`src/rtl/bram32k_reader.sv`:
```
`default_nettype none
// ============================================================================
//  Module      : bram32k_reader
//  Description : Sequential BRAM32k read/drain engine with a 2-entry skid FIFO
//                and valid/ready output. Optional macro READER_RELU_EN clamps
//                each signed 8-bit lane to zero before the FIFO.
//  Revision    : 1.0 - initial release
// ============================================================================
module bram32k_reader #(
    parameter int ADDR_W = 12,
    parameter int DATA_W = 64
) (
    input  logic              clk,
    input  logic              rst_n,
    input  logic              start,
    input  logic [ADDR_W-1:0] base,
    input  logic [ADDR_W:0]   len,
    output logic              en_BRAM32k_rd,
    output logic [ADDR_W-1:0] addr_BRAM32k_rd,
    input  logic [DATA_W-1:0] dout_BRAM32k_rd,
    output logic              m_valid,
    input  logic              m_ready,
    output logic [DATA_W-1:0] m_data,
    output logic              m_last,
    output logic              busy,
    output logic              done
);

    localparam logic [1:0] c_ST_IDLE  = 2'd0;
    localparam logic [1:0] c_ST_RUN   = 2'd1;
    localparam logic [1:0] c_ST_FLUSH = 2'd2;
    localparam int         c_LANES    = DATA_W / 8;

    logic [1:0]        r_state;
    logic [ADDR_W-1:0] r_ptr;
    logic [ADDR_W:0]   r_remain;
    logic [ADDR_W:0]   r_out_cnt;
    logic              r_inflight;
    logic [DATA_W-1:0] r_mem [0:1];
    logic              r_wr_sel;
    logic              r_rd_sel;
    logic [1:0]        r_occ;
    logic              r_busy;
    logic              r_done;

    logic              w_pop;
    logic              w_push;
    logic [2:0]        w_credit;
    logic              w_issue;
    logic [DATA_W-1:0] w_push_data;

    assign m_valid  = (r_occ != 2'd0);
    assign w_pop    = m_valid && m_ready;
    assign w_push   = r_inflight;
    // Entries held plus the word still coming back, minus the one leaving now.
    assign w_credit = {1'b0, r_occ} + {2'b00, r_inflight} - {2'b00, w_pop};
    assign w_issue  = (r_state == c_ST_RUN) && (w_credit < 3'd2);

    assign en_BRAM32k_rd   = w_issue;
    assign addr_BRAM32k_rd = r_ptr;
    assign m_data          = r_mem[r_rd_sel];
    assign m_last          = m_valid && (r_out_cnt == (ADDR_W+1)'(1));
    assign busy            = r_busy;
    assign done            = r_done;

`ifdef READER_RELU_EN
    for (genvar i = 0; i < c_LANES; i++) begin : g_relu_lane
        assign w_push_data[8*i +: 8] = dout_BRAM32k_rd[8*i+7] ? 8'h00 : dout_BRAM32k_rd[8*i +: 8];
    end
`else
    assign w_push_data = dout_BRAM32k_rd;
`endif

    always_ff @(posedge clk or negedge rst_n) begin
        if (!rst_n) begin
            r_state    <= c_ST_IDLE;
            r_ptr      <= '0;
            r_remain   <= '0;
            r_out_cnt  <= '0;
            r_inflight <= 1'b0;
            r_mem[0]   <= '0;
            r_mem[1]   <= '0;
            r_wr_sel   <= 1'b0;
            r_rd_sel   <= 1'b0;
            r_occ      <= 2'd0;
            r_busy     <= 1'b0;
            r_done     <= 1'b0;
        end else begin
            r_done     <= 1'b0;
            r_inflight <= w_issue;
            r_occ      <= r_occ + {1'b0, w_push} - {1'b0, w_pop};
            if (w_push) begin
                r_mem[r_wr_sel] <= w_push_data;
                r_wr_sel        <= ~r_wr_sel;
            end
            if (w_pop) begin
                r_rd_sel  <= ~r_rd_sel;
                r_out_cnt <= r_out_cnt - (ADDR_W+1)'(1);
            end
            case (r_state)
                c_ST_IDLE: begin
                    if (start) begin
                        if (len == '0) begin
                            r_done <= 1'b1;
                        end else begin
                            r_ptr     <= base;
                            r_remain  <= len;
                            r_out_cnt <= len;
                            r_busy    <= 1'b1;
                            r_state   <= c_ST_RUN;
                        end
                    end
                end
                c_ST_RUN: begin
                    if (w_issue) begin
                        r_ptr    <= r_ptr + ADDR_W'(1);
                        r_remain <= r_remain - (ADDR_W+1)'(1);
                        if (r_remain == (ADDR_W+1)'(1)) begin
                            r_state <= c_ST_FLUSH;
                        end
                    end
                end
                c_ST_FLUSH: begin
                    // Last outstanding word leaving means FIFO empty and nothing in flight.
                    if (w_pop && (r_out_cnt == (ADDR_W+1)'(1))) begin
                        r_state <= c_ST_IDLE;
                        r_busy  <= 1'b0;
                        r_done  <= 1'b1;
                    end
                end
                default: r_state <= c_ST_IDLE;
            endcase
        end
    end

endmodule
`default_nettype wire

```
`config.mk`:
```
export PLATFORM = asap7
export DESIGN_NAME = bram32k_reader
export DESIGN_NICKNAME = d
export VERILOG_FILES = /design/src/rtl/bram32k_reader.sv
export SDC_FILE = /design/constraint.sdc
export NUM_CORES = 1
export LEC_CHECK = 0
export BUFFER_PORTS_ARGS = -buffer_cell BUFx2_ASAP7_75t_R
export CORE_ASPECT_RATIO = 1.2
export CORE_MARGIN = 1
export CORE_UTILIZATION = 45
export CORNER = BC
export DETAILED_ROUTE_END_ITERATION = 8
export HOLD_SLACK_MARGIN = 3.0
export MAX_ROUTING_LAYER = M5
export PLACE_DENSITY = 0.72
export RECOVER_POWER = 50
export SKIP_LAST_GASP = 1
export SLEW_MARGIN = 20
export SYNTH_ARGS = -nofsm -noshare
export SYNTH_HDL_FRONTEND = slang
export SYNTH_SLANG_ARGS = --single-unit
```
`constraint.sdc`:
```
# times in ps, capacitances in fF
create_clock -name clk -period 195 [get_ports clk]
set_input_delay 39 -clock clk [delete_from_list [all_inputs] [get_ports clk]]
set_output_delay 39 -clock clk [all_outputs]
set_load 5 [all_outputs]
```
==> metrics, run 1 <==
drt total wl=2.90 mm; Final Max Slew Viols=0; TritonCTS clock tree=done; Slowest-stage cell, CP=DFFASRHQNx1; area delta synth->final=39.0%; commonest non-fill, non-tap cell in the layout=BUFx2; Skew-Pair Late Insertion Delay=63 ps; #FFs+latches synth=roughly 180; Antenna Nets Post-Route=0; WHS Endpoint=r_out_cnt[9]; Seq/Total Area, Yosys=0.498; FF-to-FF setup slack=-14 ps; H-tree depth=4; initial core utilization=0.456; Mapped Cells=940; I/O Buffers=173; worst path cell trace=BUFx6f > BUFx12f > NAND2x1 > OA21x2 > BUFx2; global-route wire length before repair=between 4 and 5 mm; Sink Count=between 150 and 200; layout cell share with drive strength beyond 1=0.403; crit path DAT=between 200 and 250 ps; top cell type's share of synthesized area=0.498; internal power=0.00216 W; Synth warnings=1; ranking of synthesized cells by area=DFFASRHQNx1 50%, AO21x1 11%, NOR2x1 8.5%; period utilisation layout=1.26; largest net degree at the start of global routing=42; Leak=107 nW; most frequent cells in the layout=313 x BUFx2, 175 x DFFASRHQNx1, 175 x TIEHIx1; cts bufs inserted=17; die width=17.7 um; Syn Std Cell Area=133 um2; worst r2r src=r_state[0]; Core ar.=292 um2; Worst Min Path Start=len[9]; Fin. Hold Viols=0; setup ws final=-50.7 ps; RSZ-0062 raised after global routing=true; net switching power=0.00119 W; Fin Hold WS=between 10 and 15 ps; Vias/cell=6.18; max incr delay on CP=46 ps; CP required=156 ps; largest area contributor in the netlist=DFFASRHQNx1; vias in the first global route=9,956; sw frac=0.355; number of setup violations in the final report=85; I/O Pins=174; detailed placement HPWL=between 2 and 2.5 mm; Worst Hold Depth=4; fraction of registers with async set/reset=1.00; status=finished, violations left; Final Cell Area=185 um2; Syn Area/Cell=approximately 0.14 um2; crit path max fanout=18; die area=369 um2; Reg2Reg Depth=8; end of the worst register-to-register path=r_remain[5]; grt total ovfl=0; Via Count=10,302; worst hold path type=in2reg; Worst Setup End Kind=output port; power density over the cells=18,100 nW/um2; Starting DRT DRC Count=approximately 130; FP Rows=69; final core occ=0.634; DR WL M3=1.46 mm; Clock power frac=0.365; total power of the final layout=between 0.003 and 0.004 W; Root Buffer Master=BUFx4; failing checks=setup timing; DRT M2 WL=1.08 mm; placed cell area=162 um2; Min Clock Period, post-route=246 ps; MaxCap Viol Count=0; WP buf/inv=3; CP Launch Type=flip-flop; CP top delay family=buffers and inverters; power share of the combinational group=0.388; M4 WL post-DR=266 um; Post-synth top flop=DFFASRHQNx1; clock slew at reported path FFs=approximately 12 ps; antenna cells=0; gr usage total=0.125; Setup Skew=roughly 4.3 ps; Crit Path Category=reg2out; Peak Freq=4.07 GHz; WL per Instance=1.74 um; Least-Margin Pin Slew=102 ps; Nets=1,609; CTS max path bufs=2; pre-CTS setup slack=-21.4 ps; DRC=0; slew margin rel.=0.682; Worst IR Drop VDD=0.00798 V; routability cong.=0.602; Sequential Power Share=0.247; height of the die=20.8 um; unique cell type count in the Yosys netlist=34; Pre-Repair DR Iteration Count=4
==> metal layers <==
layer	up-vias	track usage	share of wire
M1	4073	-	-
M2	5566	0.216	0.37
M3	563	0.199	0.50
M4	100	0.0281	0.092
M5	0	0.0252	0.033
M6	0	-	0
M7	-	-	0
==> worst max path at each step <==
stage,startpoint,cells past startpoint,end,slack [ps]
after detailed placement,len[8],7,r_remain[7],-21
final,r_rd_sel,5,m_data[6],-51
after global routing,r_rd_sel,5,m_data[23],-57
after global placement,len[8],7,r_remain[7],-18
after floorplan,addr_BRAM32k_rd[4],5,addr_BRAM32k_rd[11],-0.9
after CTS,r_rd_sel,5,m_data[43],-51
==> area by class of cell <==
| class | count | area [um2] |
|---|---|---|
| clock buffer | 26 | 4.97 |
| clock inverter | 6 | 0.510 |
| fill | 1470 | 107 |
| inverter | 101 | 4.53 |
| multi-input combinational | 604 | 59.0 |
| sequential | 175 | 66.3 |
| tap | 138 | 4.02 |
| tie | 175 | 7.65 |
| timing repair buffer | 442 | 38.0 |
==> state kept, by name, indices dropped and copies added (netlist names) <==
name             count
addr_BRAM32k_rd     12
busy                 1
r_wr_sel             1
r_state              2
r_remain            13
r_mem              128
done                 1
r_inflight           1
r_occ                2
r_rd_sel             1
r_out_cnt           13
==> what timing repair did <==
| action | in CTS | in global routing |
|---|---|---|
| pin swaps | 6 | 9 |
| hold endpoints to repair | 168 | 1 |
| setup endpoints to repair | 72 | 89 |
| hold buffers | 153 | 1 |
| setup buffers | 14 | 11 |
| cloned | 5 | 2 |
| gates resized for setup | 91 | 30 |
==> power groups by stage <==
stage	sequential, W	clock, W	combinational (W)
after floorplan	0.000847	0	0.000719
after global placement	0.000846	0	0.00106
after detailed placement	0.000846	0	0.00106
after CTS	0.000825	0.00124	0.00130
after global routing	0.000825	0.00128	0.00135
final	0.000825	0.00122	0.00130
==> synthesized netlist by cell type (all sizes together), types with 3 or more instances <==
cell type	number
DFFASRHQN	175
NAND2	76
AND3	35
AO21	162
NOR2	130
OR2	3
BUF	59
AND2	14
OAI21	12
OR4	7
OA21	80
INV	101
XNOR2	14
OAI22	4
AO32	3
OR3	10
AO22	13
AOI21	16
AND4	14
==> cells by family (layout without fill, tap and decap cells) <==
group | count (synthesis) | after routing | share of synthesized area
buffers and inverters | 160 | 575 | 0.0671
flip-flops | 175 | 175 | 0.498
other | 1 | 175 | 0.000328
AO/OA/AOI/OAI | 297 | 297 | 0.221
XOR/XNOR | 15 | 15 | 0.0181
AND/OR/NAND/NOR | 292 | 292 | 0.195
==> through the flow <==
stage / std cells / TNS, ps
finish: 1667 / -3115
global route: 1667 / -3727
CTS: 1653 / -3177
detailed placement: 1450 / -344
global placement: 1450 / -286
floorplan: 1114 / -0.850
==> worst register-to-register path: cells and delay by family (launching register included) <==
family / cells / stage delay, ps
simple gates: 2 / 34
buf+inv: 3 / 59
flops: 1 / 47
compound gates: 3 / 55
Power figures use the tool's default switching activity.
==> run 2: changes to the inputs <==
--- a/config.mk
+++ b/config.mk
@@ -8,15 +8,15 @@
 export BUFFER_PORTS_ARGS = -buffer_cell BUFx2_ASAP7_75t_R
 export CORE_ASPECT_RATIO = 1.2
 export CORE_MARGIN = 1
-export CORE_UTILIZATION = 45
+export CORE_UTILIZATION = 32
 export CORNER = BC
 export DETAILED_ROUTE_END_ITERATION = 8
 export HOLD_SLACK_MARGIN = 3.0
 export MAX_ROUTING_LAYER = M5
-export PLACE_DENSITY = 0.72
+export PLACE_DENSITY = 0.56
 export RECOVER_POWER = 50
 export SKIP_LAST_GASP = 1
-export SLEW_MARGIN = 20
+export SLEW_MARGIN = 5
 export SYNTH_ARGS = -nofsm -noshare
 export SYNTH_HDL_FRONTEND = slang
 export SYNTH_SLANG_ARGS = --single-unit
==> run 2 against run 1 <==
  * The run still ends with setup timing unresolved
  * Maximum frequency up 1.7%
  * Setup slack better by 4.0 ps
  * Critical endpoint is now m_data[47]
  * Largest cell class unchanged
  * Combinational power decreased by 3%
  * Sequential cell count unchanged
==> metrics, run 2 (synthesis results as in run 1) <==
Min Clock Period, post-route=242 ps (-4.02 ps); total power of the final layout=0.00361 W (+7.8%); end of the worst register-to-register path=r_remain[6]; Worst Min Path Start=dout_BRAM32k_rd[36]; area delta synth->final=40.9%; CTS max path bufs=2 (unchanged); Crit Path Category=reg2out; Fin. Hold Viols=0 (unchanged); Starting DRT DRC Count=172 (+29%); die area=502 um2 (+36%); H-tree depth=4 (unchanged); Vias/cell=6.07 (-1.8%); number of setup violations in the final report=87 (+2.4%); largest net degree at the start of global routing=48 (+14%); I/O Buffers=173 (unchanged); area of the multi-input gates=58.9 um2 (-0.12%); Via Count=10,281 (-0.20%); Pre-Repair DR Iteration Count=4 (unchanged); setup ws final=-46.7 ps (+4.02 ps); RSZ-0062 raised after global routing=true; CP Launch Type=flip-flop; Worst Setup End Kind=output port; Largest register FFs=128 (unchanged); CP required=156 ps (about the same); detailed placement HPWL=2.20 mm (+8.8%); FP Rows=82 (+19%); most frequent cells in the layout=299 x BUFx2, 175 x DFFASRHQNx1, 175 x TIEHIx1; worst r2r src=r_occ[0]; worst path cell trace=BUFx6f > BUFx6f > NAND2x1 > OA21x2 > BUFx2; cts bufs inserted=17 (unchanged); non-filler cells, final=1,694 (+1.6%); Core ar.=411 um2 (+41%); placed cells=1,490 (+2.8%); Final Max Slew Viols=0 (unchanged); gr usage total=0.100 (-0.0246); Final Cell Area=188 um2 (+1.4%); DRC=0 (unchanged); initial core utilization=0.324 (-0.133); Least-Margin Pin Slew=91.8 ps (-10.0 ps); crit path DAT=203 ps (-4 ps); Peak Freq=4.14 GHz (+1.7%); WHS Endpoint=r_mem[100]; die width=20.6 um (+16%); status=finished, violations left; Skew-Pair Late Insertion Delay=60 ps (-3 ps); WL per Instance=1.83 um (+5.3%); Antenna Nets Post-Route=0 (unchanged); most frequent CP cell=BUFx6f; grt total ovfl=0 (unchanged); Layout fillers=2,100 (+43%); placed cell area=165 um2 (+1.7%); MaxCap Viol Count=0 (unchanged); Worst Hold Depth=3 (-1); antenna cells=0 (unchanged); Reg2Reg Depth=9 (+1); Leak=110 nW (+2.6%); Top reg by flops=r_mem; vias in the first global route=9,884 (-0.72%); Slowest-stage cell, CP=DFFASRHQNx1; biggest regs=r_mem (128), r_out_cnt (13), r_remain (13); height of the die=24.3 um (+17%); worst hold path type=in2reg; Root Buffer Master=BUFx8; period utilisation layout=1.24 (-0.0206); TritonCTS clock tree=done; routability cong.=0.594 (-1.4%); failing checks=setup timing; layout cell share with drive strength beyond 1=0.401 (-0.00222); area occupied by registers=66.3 um2 (unchanged); FF-to-FF setup slack=-15 ps (about the same); drt total wl=3.11 mm (+7.0%); Nets=1,610 (+0.062%); Worst IR Drop VDD=0.00890 V (+12%); I/O Pins=174 (unchanged); max incr delay on CP=46 ps (about the same); slew margin rel.=0.713 (+0.0313); Sink Count=175 (unchanged); Setup Skew=4.74 ps (+0.447 ps); crit path max fanout=12 (-6); clock slew at reported path FFs=12 ps (about the same); commonest non-fill, non-tap cell in the layout=BUFx2; power density over the cells=19,200 nW/um2 (+6.4%); global-route wire length before repair=4.97 mm (+4.9%)
==> run 2: cell type report <==
type,count,area share
flip-flops and latches,175,0.354
multi-input cells,604,0.314
repair buffers,443,0.205
tie cells,175,0.0408
clock buffers,21,0.0323
well taps,164,0.0255
inverters,101,0.0239
clock inverters,11,0.00513
==> run 2: what timing repair did <==
action | CTS | global route
setup endpoints to repair | 78 | 117
gates resized for setup | 76 | 22
pin swaps | 18 | 14
cloned | 2 | 0
hold buffers | 139 | 0
endpoints found under the hold margin | 165 | 0
setup buffers | 17 | 17
==> run 2: worst max path at each step <==
stage	from	endpoint	cells after the start	slack [ps]
final	r_rd_sel	m_data[47]	5	-47
after global routing	r_rd_sel	m_data[47]	5	-57
after CTS	r_occ[1]	m_last	6	-56
after detailed placement	len[8]	r_remain[7]	7	-26
after global placement	len[8]	r_remain[11]	7	-25
after floorplan	addr_BRAM32k_rd[4]	addr_BRAM32k_rd[11]	5	-0.9
==> run 2: critical path, delay by kind of cell, from the launching register on <==
kind | cells | cell delay [ps]
flip-flops | 1 | 46
AO/OA/AOI/OAI | 1 | 16
buffers and inverters | 3 | 63
AND/OR/NAND/NOR | 1 | 11
==> run 2: per-layer routing <==
metal,vias up,wire (um),track usage
M7,-,0,-
M6,0,0,-
M5,0,101,0.0251
M4,92,209,0.0195
M3,441,1550,0.159
M2,5673,1250,0.173
M1,4075,-,-
==> run 2: where the power goes <==
group          switching, W  internal, W  total [W]
Sequential       0.00000426     0.000823   0.000827
Combinational      0.000673     0.000582    0.00126
Clock              0.000607     0.000920    0.00153
==> run 2: stage by stage <==
step                hold WS, ps  setup slack (ps)  TNS (ps)   util
floorplan                  22.1            -0.850    -0.850      -
global placement           39.1             -25.3      -413  0.400
detailed placement         38.4             -26.3      -419  0.400
CTS                        3.04             -56.2     -3281  0.452
global route               3.08             -56.9     -3724  0.456
finish                     4.27             -46.7     -2928  0.456
==> run 3: changes to the inputs <==
--- a/config.mk
+++ b/config.mk
@@ -5,7 +5,10 @@
 export SDC_FILE = /design/constraint.sdc
 export NUM_CORES = 1
 export LEC_CHECK = 0
+export ABC_AREA = 1
 export BUFFER_PORTS_ARGS = -buffer_cell BUFx2_ASAP7_75t_R
+export CELL_PAD_IN_SITES_DETAIL_PLACEMENT = 0
+export CELL_PAD_IN_SITES_GLOBAL_PLACEMENT = 1
 export CORE_ASPECT_RATIO = 1.2
 export CORE_MARGIN = 1
 export CORE_UTILIZATION = 32
@@ -13,7 +16,7 @@
 export DETAILED_ROUTE_END_ITERATION = 8
 export HOLD_SLACK_MARGIN = 3.0
 export MAX_ROUTING_LAYER = M5
-export PLACE_DENSITY = 0.56
+export PLACE_DENSITY = 0.66
 export RECOVER_POWER = 50
 export SKIP_LAST_GASP = 1
 export SLEW_MARGIN = 5
==> run 3 against run 2 <==
  * The flow still finishes with violations (setup timing)
  * Area after synthesis rose by 4.7%
  * Via count rose by 6.1%
  * Clock power barely moved
  * Count of clock-buffer cells in the layout rose by 2
  * Non-clock buffer count fell by 18
  * Sequential cell count did not move
  * Power rose to 2.9 times the previous value
  * Sequential share of layout area fell by 1.0 points
  * Die area rose by 4.3%
  * First-iteration DRC count rose by 51%
  * Global-route usage rose by 0.75 points
  * Maximum frequency fell by 3.0%
  * Critical endpoint is now m_data[35]
  * Largest cell class unchanged
==> metrics, run 3 <==
DRT M2 WL=1.38 mm (+11%); Clock power frac=0.149 (-0.274); Syn Std Cell Area=139 um2 (+4.7%); I/O Pins=174 (unchanged); gr usage total=0.108 (+0.00747); status=finished, violations left; Least-Margin Pin Slew=144 ps (+52.5 ps); vias in the first global route=10,481 (+6.0%); CTS max path bufs=2 (unchanged); setup ws final=-54.3 ps (-7.60 ps); crit path max fanout=7 (-5); commonest non-fill, non-tap cell in the layout=BUFx2; worst hold path type=in2reg; Post-synth top flop=DFFASRHQNx1; period utilisation layout=1.28 (+0.0390); WL per Instance=2.01 um (+9.7%); slew margin rel.=0.549 (-0.164); CP Launch Type=flip-flop; CP required=156 ps (about the same); largest net degree at the start of global routing=45 (-6.3%); die area=524 um2 (+4.3%); Largest register FFs=128 (unchanged); crit path DAT=210 ps (+8 ps); DRC=0 (unchanged); ranking of synthesized cells by area=DFFASRHQNx1 48%, AO21x1 14%, NOR2x1 11%; H-tree depth=4 (unchanged); Root Buffer Master=BUFx8; Setup Skew=5.10 ps (+0.360 ps); TNS Setup=-3601 ps (-673 ps); RSZ-0062 raised after global routing=true; die width=21.1 um (+2.1%); Skew-Pair Late Insertion Delay=61 ps (about the same); Nets=1,673 (+3.9%); Sequential Power Share=0.271 (+0.042); power density over the cells=53,600 nW/um2 (+180%); most frequent cells in the layout=284 x BUFx2, 220 x AO21x1, 175 x DFFASRHQNx1, 175 x TIEHIx1, 150 x NOR2x1; Via Count=10,909 (+6.1%); detailed placement HPWL=2.38 mm (+8.1%); placed cells=1,555 (+4.4%); Leak=97.0 nW (-12%); Peak Freq=4.01 GHz (-3.0%); routability cong.=0.588 (-0.99%); initial core utilization=0.324 (about the same); Fin. Hold Viols=0 (unchanged); fraction of registers with async set/reset=1.00 (unchanged); failing checks=setup timing; I/O Buffers=173 (unchanged); global-route wire length before repair=5.46 mm (+9.9%); Sink Count=175 (unchanged); height of the die=24.9 um (+2.2%); layout cell share with drive strength beyond 1=0.345 (-0.0554); Final Cell Area=193 um2 (+3.1%); placed cell area=168 um2 (+2.2%); #FFs+latches synth=175 (unchanged); most common cell in the netlist=AO21x1; Post-synth top cells=220 x AO21x1, 175 x DFFASRHQNx1, 172 x NOR2x1; number of setup violations in the final report=91 (+4.6%); Starting DRT DRC Count=259 (+51%); DR WL M3=1.82 mm (+17%); Synth warnings=1 (unchanged); area delta synth->final=38.6%; power share of the combinational group=0.580 (+0.232); clock slew at reported path FFs=12 ps (about the same); Top reg by flops=r_mem; Vias/cell=6.21 (+2.2%); Final Max Slew Viols=0 (unchanged); net switching power=0.00432 W (+240%); largest area contributor in the netlist=DFFASRHQNx1; Min Clock Period, post-route=249 ps (+7.60 ps); unique cell type count in the Yosys netlist=33 (-2.9%); Worst IR Drop VDD=0.0118 V (+33%); MaxCap Viol Count=0 (unchanged); Crit Path Category=reg2out; TritonCTS clock tree=done; grt total ovfl=0 (unchanged); Antenna Nets Post-Route=0 (unchanged); Core ar.=431 um2 (+4.8%); biggest regs=r_mem (128), r_out_cnt (13), r_remain (13); Syn Area/Cell=0.136 um2 (-3.7%); Seq/Total Area, Yosys=0.476 (-0.0225); Pre-Repair DR Iteration Count=4 (unchanged); FP Rows=84 (+2.4%); drt total wl=3.54 mm (+14%); sw frac=0.417 (+0.0612); Mapped Cells=1,022 (+8.7%); Worst Setup End Kind=output port; internal power=0.00604 W (+160%); M4 WL post-DR=245 um (+17%); top cell type's share of synthesized area=0.476 (-0.0225); cts bufs inserted=17 (unchanged); antenna cells=0 (unchanged); non-filler cells, final=1,758 (+3.8%)
==> run 3: cell types whose count changed after synthesis, sizes merged, moves of 7 or more <==
| cell | before | now |
|---|---|---|
| AND3 | 35 | 79 |
| AND4 | 14 | 1 |
| AO21 | 162 | 220 |
| AO22 | 13 | 2 |
| INV | 101 | 120 |
| NAND3 | 0 | 10 |
| NOR2 | 130 | 173 |
| NOR3 | 0 | 9 |
| OA21 | 80 | 21 |
| OAI21 | 12 | 22 |
| OR3 | 10 | 0 |
| XNOR2 | 14 | 5 |
| XOR2 | 1 | 8 |
==> run 3: repair_timing <==
item / 4_1_cts / 5_1_grt
gates resized for setup: 83 / 40
pin swaps: 3 / 8
cloned: 8 / 5
endpoints found under the hold margin: 158 / 0
hold buffers: 142 / 0
setup buffers: 15 / 5
endpoints found under the setup margin: 73 / 99
==> run 3: kinds of logic (layout without fill, tap and decap cells) <==
logic type / count (synthesis) / in the layout / synth area share
and+or+nand+nor: 360 / 360 / 0.238
AOI/OAI and AO/OA: 293 / 293 / 0.200
buffers and inverters: 180 / 574 / 0.0716
DFF: 175 / 175 / 0.476
xor gates and xnor gates: 13 / 13 / 0.0149
other: 1 / 175 / 0.000314
==> run 3: metal layers <==
layer	part of all wire	track usage	up-vias
M1	-	-	4239
M2	0.39	0.186	6093
M3	0.51	0.175	482
M4	0.069	0.0190	95
M5	0.026	0.0223	0
M6	0	-	0
M7	0	-	-
==> run 3: final cells by class <==
cell class,count,area (um2)
fillers,2261,238
clock inverters,6,0.773
multi-input cells,666,65.5
repair buffers,425,36.4
clock buffers,23,6.43
flip-flops and latches,175,66.3
tie cells,175,7.65
inverters,120,5.38
well taps,168,4.90
==> run 3: per-stage QoR <==
step	util	setup WS (ps)	power (W)	hold WS (ps)
detailed placement	0.390	1.34	0.00811	46.4
global placement	0.390	1.91	0.00809	46.7
floorplan	-	-10.5	0.00697	22.1
CTS	0.443	-52.9	0.0102	3.17
finish	0.449	-54.3	0.0104	5.83
global route	0.449	-61.1	0.0107	4.54
==> run 3: final timing paths <==
path,slack [ps],endpoint,startpoint,depth (start not counted)
setup / recovery,-54,m_data[35],r_rd_sel,6
hold / removal,6,r_out_cnt[2],len[2],4
setup reg to reg,-22,r_remain[2],r_occ[0],8
hold reg to reg,48,r_mem[104],r_mem[104],2
max in group asynchronous,95,r_mem[39],rst_n,4
min in group asynchronous,8,r_remain[4],rst_n,3
==> run 3: worst max-delay path, stage by stage (launching register included) <==
cell and delay, ps:
DFFASRHQNx1 42, BUFx6f 17, BUFx12f 14, BUFx12f 18, NOR2x1 9, AO21x1 19, BUFx3 18
==> run 3: power by group through the flow <==
stage	Combinational, W	Clock [W]	Sequential (W)
final	0.00602	0.00154	0.00281
after floorplan	0.00417	0	0.00280
after global routing	0.00627	0.00161	0.00285
after CTS	0.00582	0.00157	0.00280
after detailed placement	0.00530	0	0.00282
after global placement	0.00528	0	0.00281
